### src/rtl/regfile_read_stage.sv
// regfile_read_stage
//   Operand-fetch stage feeding the ALU. Holds a 2^ADDR_W x WIDTH register
//   file (one write port, two read ports). Accepted read requests return
//   operands A/B and the ALU select s one cycle later. Same-cycle writes are
//   bypassed into reads, and writes refresh operands held during a stall.
//
// Ports
//   clk        rising-edge clock
//   rst_n      asynchronous active-low reset
//   rd_valid   read request present
//   rd_addr_a  source register for operand A
//   rd_addr_b  source register for operand B
//   op_in      ALU select travelling with the request
//   wr_en      write strobe from write-back
//   wr_addr    destination register
//   wr_data    write data
//   stall      downstream not ready, hold outputs
//   A, B       registered operands
//   s          registered ALU select
//   out_valid  A/B/s hold a valid operand set
//
// State   | meaning
// --------+--------------------------------------------
// EMPTY   | no valid operand set on the outputs
// VALID   | A/B/s hold an accepted operand set

module regfile_read_stage #(
    parameter int WIDTH  = 32,
    parameter int ADDR_W = 5
) (
    input  logic              clk,
    input  logic              rst_n,
    input  logic              rd_valid,
    input  logic [ADDR_W-1:0] rd_addr_a,
    input  logic [ADDR_W-1:0] rd_addr_b,
    input  logic [2:0]        op_in,
    input  logic              wr_en,
    input  logic [ADDR_W-1:0] wr_addr,
    input  logic [WIDTH-1:0]  wr_data,
    input  logic              stall,
    output logic [WIDTH-1:0]  A,
    output logic [WIDTH-1:0]  B,
    output logic [2:0]        s,
    output logic              out_valid
);

    localparam int DEPTH = 2 ** ADDR_W;

    typedef enum logic {
        EMPTY = 1'b0,
        VALID = 1'b1
    } state_t;

    state_t             state_q, state_d;
    logic [WIDTH-1:0]   mem_q [DEPTH];
    logic [WIDTH-1:0]   mem_d [DEPTH];
    logic [WIDTH-1:0]   a_q, a_d;
    logic [WIDTH-1:0]   b_q, b_d;
    logic [2:0]         s_q, s_d;
    logic [ADDR_W-1:0]  held_a_q, held_a_d;
    logic [ADDR_W-1:0]  held_b_q, held_b_d;

    logic               wr_live;
    logic               accept;
    logic [WIDTH-1:0]   val_a;
    logic [WIDTH-1:0]   val_b;

    // A write to r0 is never live, so r0 stays at its reset value of zero.
    assign wr_live = wr_en && (wr_addr != '0);
    assign accept  = rd_valid && !stall;

    // Bypass: a write landing this edge is what the read returns.
    assign val_a = (wr_live && (wr_addr == rd_addr_a)) ? wr_data : mem_q[rd_addr_a];
    assign val_b = (wr_live && (wr_addr == rd_addr_b)) ? wr_data : mem_q[rd_addr_b];

    always_comb begin
        mem_d = mem_q;
        if (wr_live) begin
            mem_d[wr_addr] = wr_data;
        end
    end

    always_comb begin
        state_d  = state_q;
        a_d      = a_q;
        b_d      = b_q;
        s_d      = s_q;
        held_a_d = held_a_q;
        held_b_d = held_b_q;

        if (accept) begin
            state_d  = VALID;
            a_d      = val_a;
            b_d      = val_b;
            s_d      = op_in;
            held_a_d = rd_addr_a;
            held_b_d = rd_addr_b;
        end else if (!stall) begin
            state_d = EMPTY;
        end else if (state_q == VALID && wr_live) begin
            // Held operands track writes to their source registers while stalled.
            if (wr_addr == held_a_q) begin
                a_d = wr_data;
            end
            if (wr_addr == held_b_q) begin
                b_d = wr_data;
            end
        end
    end

    always_ff @(posedge clk or negedge rst_n) begin
        if (!rst_n) begin
            state_q  <= EMPTY;
            a_q      <= '0;
            b_q      <= '0;
            s_q      <= '0;
            held_a_q <= '0;
            held_b_q <= '0;
            for (int i = 0; i < DEPTH; i++) begin
                mem_q[i] <= '0;
            end
        end else begin
            state_q  <= state_d;
            a_q      <= a_d;
            b_q      <= b_d;
            s_q      <= s_d;
            held_a_q <= held_a_d;
            held_b_q <= held_b_d;
            mem_q    <= mem_d;
        end
    end

    assign A         = a_q;
    assign B         = b_q;
    assign s         = s_q;
    assign out_valid = (state_q == VALID);

endmodule

### config.mk
export PLATFORM = asap7
export DESIGN_NAME = regfile_read_stage
export DESIGN_NICKNAME = d
export VERILOG_FILES = /design/src/rtl/regfile_read_stage.sv
export SDC_FILE = /design/constraint.sdc
export NUM_CORES = 2
export LEC_CHECK = 0
export ABC_AREA = 1
export BUFFER_PORTS_ARGS = -buffer_cell BUFx2_ASAP7_75t_R
export CAP_MARGIN = 20
export CELL_PAD_IN_SITES_DETAIL_PLACEMENT = 2
export CELL_PAD_IN_SITES_GLOBAL_PLACEMENT = 2
export CORE_UTILIZATION = 35
export CORNER = TC
export DETAILED_ROUTE_END_ITERATION = 16
export PLACE_DENSITY = 0.77
export SYNTH_ARGS = -nofsm -noshare
export SYNTH_HDL_FRONTEND = slang
export SYNTH_SLANG_ARGS = --single-unit
### constraint.sdc
# times in ps, capacitances in fF
create_clock -name clk -period 350 [get_ports clk]
set_clock_uncertainty 10 [all_clocks]
set_input_delay 17.5 -clock clk [delete_from_list [all_inputs] [get_ports clk]]
set_output_delay 17.5 -clock clk [all_outputs]
set_load 10 [all_outputs]
### asap7_excerpts/config.mk
# Some lines of asap7/config.mk
# The design's config.mk overrides what is set with ?=.
export DONT_USE_CELLS          = *x1p*_ASAP7* *xp*_ASAP7*
export DONT_USE_CELLS          += SDF* ICG*
export MIN_ROUTING_LAYER       ?= M2
export MIN_CLK_ROUTING_LAYER   ?= M4
export MAX_ROUTING_LAYER       ?= M7
### asap7_excerpts/tech.lef
# Some lines of asap7/lef/asap7_tech_1x_201209.lef
LAYER M1
  TYPE ROUTING ;
  DIRECTION VERTICAL ;
  PITCH 0.036 ;
  WIDTH 0.018 ;
END M1
LAYER M2
  TYPE ROUTING ;
  DIRECTION HORIZONTAL ;
  WIDTH 0.018 ;
  PITCH 0.045 0.036 ;
END M2
LAYER M3
  TYPE ROUTING ;
  DIRECTION VERTICAL ;
  PITCH 0.036 ;
  WIDTH 0.018 ;
END M3
LAYER M4
  TYPE ROUTING ;
  DIRECTION HORIZONTAL ;
  PITCH 0.048 ;
  WIDTH 0.024 ;
END M4
LAYER M5
  TYPE ROUTING ;
  DIRECTION VERTICAL ;
  PITCH 0.048 ;
  WIDTH 0.024 ;
END M5
LAYER M6
  TYPE ROUTING ;
  DIRECTION HORIZONTAL ;
  PITCH 0.064 ;
  WIDTH 0.032 ;
END M6
LAYER M7
  TYPE ROUTING ;
  DIRECTION VERTICAL ;
  PITCH 0.064 ;
  WIDTH 0.032 ;
  TYPE ROUTING ;
  DIRECTION VERTICAL ;
END M7
# Some lines of asap7/lef/asap7sc7p5t_28_R_1x_220121a.lef
SITE asap7sc7p5t
  CLASS CORE ;
  SIZE 0.054 BY 0.270 ;
END asap7sc7p5t
### asap7_excerpts/setRC.tcl
# Some lines of asap7/setRC.tcl
# kohm/um and fF/um, for estimates until the routed wires are extracted.
set_layer_rc -layer M2 -resistance 4.62311E-02 -capacitance 1.84542E-01
set_layer_rc -layer M3 -resistance 3.63251E-02 -capacitance 1.53955E-01
set_layer_rc -layer M4 -resistance 2.03083E-02 -capacitance 1.89434E-01
set_layer_rc -layer M5 -resistance 1.93005E-02 -capacitance 1.71593E-01
set_layer_rc -layer M6 -resistance 1.18619E-02 -capacitance 1.76146E-01
set_layer_rc -layer M7 -resistance 1.25311E-02 -capacitance 1.47030E-01
set_wire_rc -signal -resistance 3.23151E-02 -capacitance 1.73323E-01
set_wire_rc -clock -resistance 5.13971E-02 -capacitance 1.44549E-01
### asap7_excerpts/cells.lib
/* Parts of the Liberty data used for synthesis and timing (excerpt, values as in the source). It
   holds, for a selection of cell families, the type with the most instances after synthesis. Some
   cells of the worst setup path after synthesis are included. Some of that path's arcs have their
   delay table, in full. Where several tables fit an arc's edges, the slowest sets its delay; tables
   that set no delay on this path are left out. All files have the units and conditions of the
   first. Other cells, attributes and tables are omitted. */
/* asap7/lib/NLDM/asap7sc7p5t_AO_RVT_TT_nldm_211120.lib.gz */
library (asap7sc7p5t_AO_RVT_TT_nldm_211120) {
  delay_model : table_lookup;
  capacitive_load_unit (1,ff);
  leakage_power_unit : "1pW";
  time_unit : "1ps";
  voltage_unit : "1V";
  input_threshold_pct_fall : 50;
  input_threshold_pct_rise : 50;
  nom_temperature : 25;
  nom_voltage : 0.7;
  output_threshold_pct_fall : 50;
  output_threshold_pct_rise : 50;
  slew_lower_threshold_pct_fall : 10;
  slew_lower_threshold_pct_rise : 10;
  slew_upper_threshold_pct_fall : 90;
  slew_upper_threshold_pct_rise : 90;
  operating_conditions (PVT_0P7V_25C) {
    process : 1;
    temperature : 25;
    voltage : 0.7;
  }
  lu_table_template (delay_template_7x7_x1) {
    variable_1 : input_net_transition;
    variable_2 : total_output_net_capacitance;
  }
  cell (AOI21x1_ASAP7_75t_R) {
    area : 0.11664;
    leakage_power () {
      value : 126.959;
    }
    pin (Y) {
      direction : output;
      function : "(!A1 * !B) + (!A2 * !B)";
      max_capacitance : 23.04;
      timing () {
        related_pin : "B";
        timing_sense : negative_unate;
        timing_type : combinational;
        when : "(A1 * !A2)";
        cell_rise (delay_template_7x7_x1) {
          index_1 ("5, 10, 20, 40, 80, 160, 320");
          index_2 ("0.36, 0.72, 1.44, 2.88, 5.76, 11.52, 23.04");
          values ( \
            "8.80199, 10.2761, 13.1697, 18.8431, 30.0584, 52.3643, 96.8933", \
            "10.3047, 11.7541, 14.7002, 20.4118, 31.6265, 53.9589, 98.4339", \
            "13.0771, 14.8806, 17.9231, 23.5692, 34.8207, 57.2122, 101.641", \
            "16.8376, 19.17, 23.2923, 30.0869, 41.5055, 63.7484, 108.211", \
            "21.7051, 24.8988, 30.3837, 39.5375, 54.1464, 77.5279, 121.396", \
            "28.1571, 32.4026, 39.7459, 52.1511, 71.3536, 102.296, 149.052", \
            "36.7224, 42.3474, 52.0501, 68.4358, 94.4841, 135.466, 197.9" \
          );
        }
      }
    }
    pin (A1) {
      direction : input;
      capacitance : 1.11252;
    }
    pin (A2) {
      direction : input;
      capacitance : 0.963289;
    }
    pin (B) {
      direction : input;
      capacitance : 1.13437;
    }
  }
}
/* asap7/lib/NLDM/asap7sc7p5t_INVBUF_RVT_TT_nldm_220122.lib.gz */
library (asap7sc7p5t_INVBUF_RVT_TT_nldm_211120) {
  lu_table_template (delay_template_7x7_x1) {
    variable_1 : input_net_transition;
    variable_2 : total_output_net_capacitance;
  }
  cell (INVx2_ASAP7_75t_R) {
    area : 0.05832;
    pin (Y) {
      direction : output;
      function : "!A";
      max_capacitance : 92.16;
      timing () {
        related_pin : "A";
        timing_sense : negative_unate;
        timing_type : combinational;
        cell_rise (delay_template_7x7_x1) {
          index_1 ("5, 10, 20, 40, 80, 160, 320");
          index_2 ("1.44, 2.88, 5.76, 11.52, 23.04, 46.08, 92.16");
          values ( \
            "6.49347, 9.41474, 15.2047, 26.5584, 49.3146, 94.8683, 185.85", \
            "8.27935, 11.1874, 16.9408, 28.3718, 51.0889, 96.5722, 187.521", \
            "11.0707, 14.8192, 20.7805, 32.1129, 54.7735, 100.292, 191.147", \
            "14.8689, 20.0835, 27.8112, 39.6002, 62.1793, 107.58, 198.812", \
            "20.0249, 27.2426, 38.1003, 53.869, 77.4781, 122.866, 213.88", \
            "27.0267, 36.9854, 52.263, 74.0819, 105.708, 153.744, 243.782", \
            "36.7686, 50.5268, 71.2707, 101.886, 145.512, 209.626, 305.512" \
          );
        }
      }
    }
    pin (A) {
      direction : input;
      capacitance : 1.19281;
    }
  }
}
/* asap7/lib/NLDM/asap7sc7p5t_SEQ_RVT_TT_nldm_220123.lib */
library (asap7sc7p5t_SEQ_RVT_TT_nldm_220123) {
  cell (DFFASRHQNx1_ASAP7_75t_R) {
    area : 0.37908;
    leakage_power () {
      value : 288.555;
    }
    pin (QN) {
      direction : output;
      function : "IQN";
      max_capacitance : 46.08;
    }
    pin (CLK) {
      direction : input;
      capacitance : 0.462899;
    }
    pin (D) {
      direction : input;
      capacitance : 0.561679;
    }
    pin (RESETN) {
      direction : input;
      capacitance : 0.73979;
    }
    pin (SETN) {
      direction : input;
      capacitance : 1.07945;
    }
    ff (IQN,IQNN) {
      clear : "!SETN";
      clocked_on : "CLK";
      next_state : "!D";
      preset : "!RESETN";
    }
  }
}
/* asap7/lib/NLDM/asap7sc7p5t_SIMPLE_RVT_TT_nldm_211120.lib.gz */
library (asap7sc7p5t_SIMPLE_RVT_TT_nldm_211120) {
  lu_table_template (delay_template_7x7_x1) {
    variable_1 : input_net_transition;
    variable_2 : total_output_net_capacitance;
  }
  cell (NAND2x1_ASAP7_75t_R) {
    area : 0.08748;
    leakage_power () {
      value : 91.2355;
    }
    pin (Y) {
      direction : output;
      function : "(!A) + (!B)";
      max_capacitance : 46.08;
    }
    pin (A) {
      direction : input;
      capacitance : 0.990183;
    }
    pin (B) {
      direction : input;
      capacitance : 0.990331;
    }
  }
  cell (NOR2x1_ASAP7_75t_R) {
    area : 0.08748;
    leakage_power () {
      value : 82.0628;
    }
    pin (Y) {
      direction : output;
      function : "(!A * !B)";
      max_capacitance : 46.08;
      timing () {
        related_pin : "B";
        timing_sense : negative_unate;
        timing_type : combinational;
        cell_fall (delay_template_7x7_x1) {
          index_1 ("5, 10, 20, 40, 80, 160, 320");
          index_2 ("0.72, 1.44, 2.88, 5.76, 11.52, 23.04, 46.08");
          values ( \
            "7.43746, 9.9339, 14.7059, 24.0768, 42.7838, 80.1094, 154.764", \
            "9.06089, 11.5417, 16.4448, 25.7787, 44.5342, 81.8424, 156.466", \
            "11.6821, 14.8341, 19.867, 29.299, 48.0189, 85.2409, 159.968", \
            "15.2783, 19.5744, 26.2043, 36.3938, 55.0684, 92.5107, 166.811", \
            "20.1884, 25.9605, 35.1044, 48.7026, 69.7167, 107.044, 181.205", \
            "26.9752, 34.8514, 47.2917, 66.0905, 94.0984, 135.964, 210.14", \
            "36.3657, 47.0843, 63.6853, 89.4632, 127.108, 184.665, 268.804" \
          );
        }
      }
    }
    pin (A) {
      direction : input;
      capacitance : 1.00136;
    }
    pin (B) {
      direction : input;
      capacitance : 1.01718;
    }
  }
}
-- Yosys cells after proc, flatten, opt, wreduce, memory -nomap -nowiden
Index checks and enable logic that the tools add are counted.
- magnitude comparators: 4
- multiply operators: 0
- reduce and logical (&&, ||, !) cells: 14
- div/mod/pow operators: 0
- multiplexer cells: 21
- shift-type cells: 0
- $add $sub $neg: 0
- bitwise logic cells: 3
- equal/unequal tests: 5
- operators by type and width (operator ; number):
    $bwmux W1024 ; 1
    $mux W32 ; 15
    $bmux W32 S5 ; 2
    $demux W32 S5 ; 1
    $eq A5 B5 Y1 ; 4
    $ge A6 B6 Y1 const B ; 3
    $not A5 Y6 ; 3
    $reduce_bool A2 Y1 ; 4
    $logic_and A1 B1 Y1 ; 6
    $lt A6 B1 Y1 const B ; 1
    $reduce_and A3 Y1 ; 2
    $reduce_bool A5 Y1 ; 1
    $mux W1 ; 2
    $ne A2 B1 Y1 const B ; 1
    $logic_not A1 Y1 ; 1
- RAM bits: 0
- flip-flop bits (word level): 1102
- logic and storage cells: 85
- bits of input ports: 55
- memory bits (read-only): 0
- output and inout bits: 68
- latch bits: 0
- memories kept: 0

-- Longest topological paths before layout
- depth in word-level cells: 6
- gate-level depth with buffers: 11
- gate-level depth less buffers: 9

-- Worst setup path after synthesis
Ideal clock, no wire load.
- kind: input to register
- start point: input wr_addr[0]
- end point: register a_q[15] (netlist: A[15])
- arrival: 244.7 ps
- cell stages on the path: 10
- data required time: 312.0 ps
- library setup time: 28.0 ps
- path buffers: 3
- slack: 67.3 ps
- cell sequence: BUFx3 > INVx2 > NAND2x2 > OAI21x1 > NOR2x1 > AOI21x1 > BUFx6f > BUFx6f > OAI21x1 > AOI21x1
- word-level cells in the longest chain between the ends: 5
- elaborated cells between the ends (all ways): 11
- classes of those cells: eq/ne (2); mux (2); reduce/logical (7)
- RTL lines (element ; line ; source):
    from (decl) ; 38 ; input logic [ADDR_W-1:0] wr_addr,
    $reduce_bool A5 Y1 ; 69 ; assign wr_live = wr_en && (wr_addr != '0);
    $logic_and A1 B1 Y1 ; 69 ;
    $logic_and A1 B1 Y1, on equally long branches ; 100, 73 ;
    $reduce_bool A2 Y1 (no line) or $mux W32 (tied branches) ; n/a ;
    $reduce_and A3 Y1 (no line) or $mux W32 (tied branches) ; n/a ;
    to (signal assigned) ; 114 ; a_q <= '0;
    to (signal assigned) ; 124 ; a_q <= a_d;
    to (decl) ; 57 ; logic [WIDTH-1:0] a_q, a_d;
Several ways; a longest one is shown, not always the timed one.
A chain may end at the register's enable or synchronous reset.

-- Worst setup path in the final report
- start point: register held_b_q[1]
- end point: register b_q[16] (netlist: B[16])
- word-level cells in the longest chain between the ends: 3
- RTL lines (element ; line ; source):
    from (decl) ; 61 ; logic [ADDR_W-1:0] held_b_q, held_b_d;
    from (signal assigned) ; 128 ; held_b_q <= held_b_d;
    $eq A5 B5 Y1 ; 105 ; if (wr_addr == held_b_q) begin
    $reduce_bool A2 Y1 (no line) ; n/a ;
    $reduce_and A3 Y1 (no line) ; n/a ;
    to (signal assigned) ; 115 ; b_q <= '0;
    to (signal assigned) ; 125 ; b_q <= b_d;
    to (decl) ; 58 ; logic [WIDTH-1:0] b_q, b_d;
Every way passes these cells.

-- Cells and area after synthesis, for the excerpt's cell types
- instances and area (library cell ; number ; area (um^2)):
    DFFASRHQNx1 ; 1070 ; 405.616
    NAND2x1 ; 1070 ; 93.604
    AOI21x1 ; 994 ; 115.940
    NOR2x1 ; 949 ; 83.019
    INVx2 ; 7 ; 0.408
    other types (21) ; 3837 ; 356.131
    all cells ; 7927 ; 1054.717

-- Worst setup path after synthesis, arc by arc
Ideal clock, no wire load.
- kind: input to register
- arrival at the input port: 17.5 ps
- arc by arc (library cell ; pins ; transitions ; input slew (ps) ; load (fF) ; cell delay (ps)):
    BUFx3 ; A -> Y ; fall -> fall ; 0.0 ; 6.14 ; 21.4
    INVx2 ; A -> Y ; fall -> rise ; 18.3 ; 2.51 ; 13.3
    NAND2x2 ; A -> Y ; rise -> fall ; 15.4 ; 3.03 ; 12.3
    OAI21x1 ; A1 -> Y ; fall -> rise ; 14.7 ; 5.29 ; 31.3
    NOR2x1 ; B -> Y ; rise -> fall ; 52.7 ; 2.23 ; 25.7
    AOI21x1 ; A1 -> Y ; fall -> rise ; 27.4 ; 6.15 ; 37.1
    BUFx6f ; A -> Y ; rise -> rise ; 60.9 ; 11.19 ; 34.9
    BUFx6f ; A -> Y ; rise -> rise ; 21.9 ; 11.12 ; 26.6
    OAI21x1 ; A1 -> Y ; rise -> fall ; 20.7 ; 1.13 ; 12.0
    AOI21x1 ; B -> Y ; fall -> rise ; 15.8 ; 0.56 ; 12.8
- arrival: 244.7 ps
- data required time: 312.0 ps
- slack: 67.3 ps

==> impl_metrics.json <==
{
  "wl_per_cell_um": 3.88,
  "ioPinCount": 123,
  "place.detailed.hpwl_um": 23800,
  "grt_pass1_wl_um": 52700,
  "dp_slack_ps": -9.12,
  "finalWirelength_um": 37800,
  "crit_type": "flop to flop",
  "drt_iter0_markers": 1883,
  "worst_slack_ps": 6.30,
  "core_mm2": 0.00301,
  "fmax_mhz": 2910,
  "cts_resized": 0,
  "port_buffers": 122,
  "finalSetupTns_ps": 0,
  "dp.cells": 9397,
  "finalCriticalPeriod_ps": 344,
  "htreeDepth": 3,
  "syn_to_final_growth_pct": 11.4,
  "path_clk_slew_ps": 17,
  "cts_sinks": 1070,
  "reg2reg_slack_ps": 6,
  "viasPerCell": 8.71,
  "die_w_um": 56.9,
  "grt_max_degree": 94,
  "multiInputGateArea_um2": 570,
  "synth-compound-area-share_pct": 34.9,
  "cts-buffers-inserted": 67,
  "ys.flop_type": "DFFASRHQNx1",
  "tightest_slew_ps": 299,
  "maxCapViolCount": 0,
  "seq_area_frac_synth_pct": 38.5,
  "gp_congestion": 0.580,
  "hold_violations": 0,
  "yosys.area_share.simple_pct": 18.9,
  "ys_seq_elements": 1070,
  "hold_path_class": "input pin to flop",
  "crit_arrival_ps": 415,
  "clk_latency_ps": 106,
  "crit_fanout": 32,
  "peakVddDrop_v": 0.00525,
  "start_util_pct": 35.1,
  "synth_area_mm2": 0.00105,
  "outcome": "finished, final reports clean",
  "relSlewSlack_pct": 6.41,
  "worstPathRequired_ps": 422,
  "grt_usage_pct": 13.7,
  "rsz0062_at_grt": "false",
  "layout-drive-gt1-share_pct": 18.0,
  "setup_viol": 0,
  "ant_nets": 0,
  "antenna_cells": 0,
  "avgSynthCellArea_um2": 0.133,
  "synthAdderAreaFrac_pct": 0,
  "tritoncts": "done",
  "seqCellArea_um2": 406,
  "vias": 84600,
  "async_flop_share_pct": 100,
  "root_buffer": "BUFx16f",
  "grt_pass1_vias": 75400,
  "die_height_um": 56.9,
  "slew_viol_final": 0,
  "firstDrtPassIters": 5,
  "final_cells": 9720,
  "fp.dieArea_mm2": 0.00324,
  "grt_overflow": 0,
  "startpoint_type": "flop",
  "period_share_pct": 98.2,
  "synthCells": 7927,
  "finalNetCount": 9119,
  "end_kind": "flop",
  "nFillCells": 17600,
  "synth_comb_area_leader": "compound AO/OA/AOI/OAI gates",
  "placementRows": 203,
  "synth_xor_area_share_pct": 0.304,
  "drc": 0,
  "synth_warnings": 1,
  "clock_path_buffers": 3,
  "power_density_mw_per_mm2": 10300,
  "synth.distinct_cells": 26,
  "p_leak_uw": 0.805
}
-- layout make-up --
type / instances / share of cell area, %
well taps: 611 / 1.52
tie cells: 1070 / 3.98
repair buffers: 742 / 6.62
inverters: 472 / 1.82
flip-flops and latches: 1070 / 34.5
multi-input cells: 5641 / 48.5
clock buffers: 100 / 2.92
clock inverters: 14 / 0.130
-- cell usage in the layout, fill, tap and decap left out, types with 120 or more instances in the layout --
cell type    instances
AND3x1             120
AO21x1             765
AOI21x1            994
BUFx2              334
BUFx3              191
BUFx6f             179
DFFASRHQNx1       1070
INVx1              455
NAND2x1           1070
NOR2x1             949
OA21x2             726
OAI21x1            843
TIEHIx1           1070
-- cells by family after synthesis --
logic type / after synthesis
AO/OA/AOI/OAI: 3400
AND/OR/NAND/NOR: 2221
buffers and inverters: 1215
flip-flops: 1070
XOR/XNOR: 20
other: 1
-- stage by stage --
stage	instance area, um^2	power [uW]	utilization, %	hold slack [ps]
after floorplan	1100	7710	-	-13.7
after global placement	1120	8330	37.4	45.1
after detailed placement	1120	8400	37.4	46.2
after CTS	1180	12000	39.1	0.224
after global routing	1180	12400	39.1	12.8
final	1180	12100	39.1	21.5
-- state kept, by name, indices dropped and copies added (netlist names) --
signal and count:
mem_q 992, held_a_q 5, held_b_q 5, B 32, s 3, A 32
out_valid 1
-- path summary, 6_finish.rpt --
kind                              from         end  depth (start not counted)
setup / recovery           held_b_q[1]       B[16]                          9
min in group asynchronous        rst_n  mem_q[672]                          5
max in group asynchronous        rst_n  mem_q[875]                          6
setup reg to reg           held_b_q[1]       B[16]                          9
hold reg to reg                  B[27]       B[27]                          3
hold / removal             wr_data[26]  mem_q[186]                          6
-- cells in the mapped netlist, types with 10 or more instances --
cell type,n,area (um^2)
AO21x1,765,66.9
OAI21x1,843,98.3
BUFx6f,22,3.21
NAND2x1,1070,93.6
BUFx5,10,1.17
NOR3x1,50,8.02
BUFx4,30,3.06
NOR2x1,949,83.0
INVx1,463,20.3
AOI21x1,994,116
BUFx2,607,44.3
AND3x1,120,10.5
AOI211x1,72,12.6
DFFASRHQNx1,1070,406
OA21x2,726,74.1
BUFx3,71,6.21
XOR2x2,18,2.89
AND2x2,17,1.49
-- critical path, cell delays in order, from the launching register on --
cell and delay [ps]:
DFFASRHQNx1 69, XOR2x2 37, NAND3x1 20, NOR2x1 21, AOI21x1 23, BUFx6f 41
AND2x2 38, NOR2x1 13, NOR2x1 12, BUFx2 20
-- per-layer routing --
layer,up-vias,global-route usage [%],routed length (um)
M7,-,0,0
M4,466,2.38,3720
M6,0,0,1
M2,51300,31.0,13200
M5,4,2.04,853
M1,27500,-,-
M3,5408,30.7,20000
-- power by group --
part	switching, uW	total [uW]	internal, uW
combinational	2070	3600	1530
sequential	756	4840	4080
clock	1430	3630	2200
-- what timing repair did --
item                                    4_1_cts  5_1_grt
hold buffers                                209        0
endpoints found under the setup margin        0        0
hold endpoints to repair                   1907        0
setup buffers                                 0        0
Note: power is estimated with default switching activity, not from simulation.
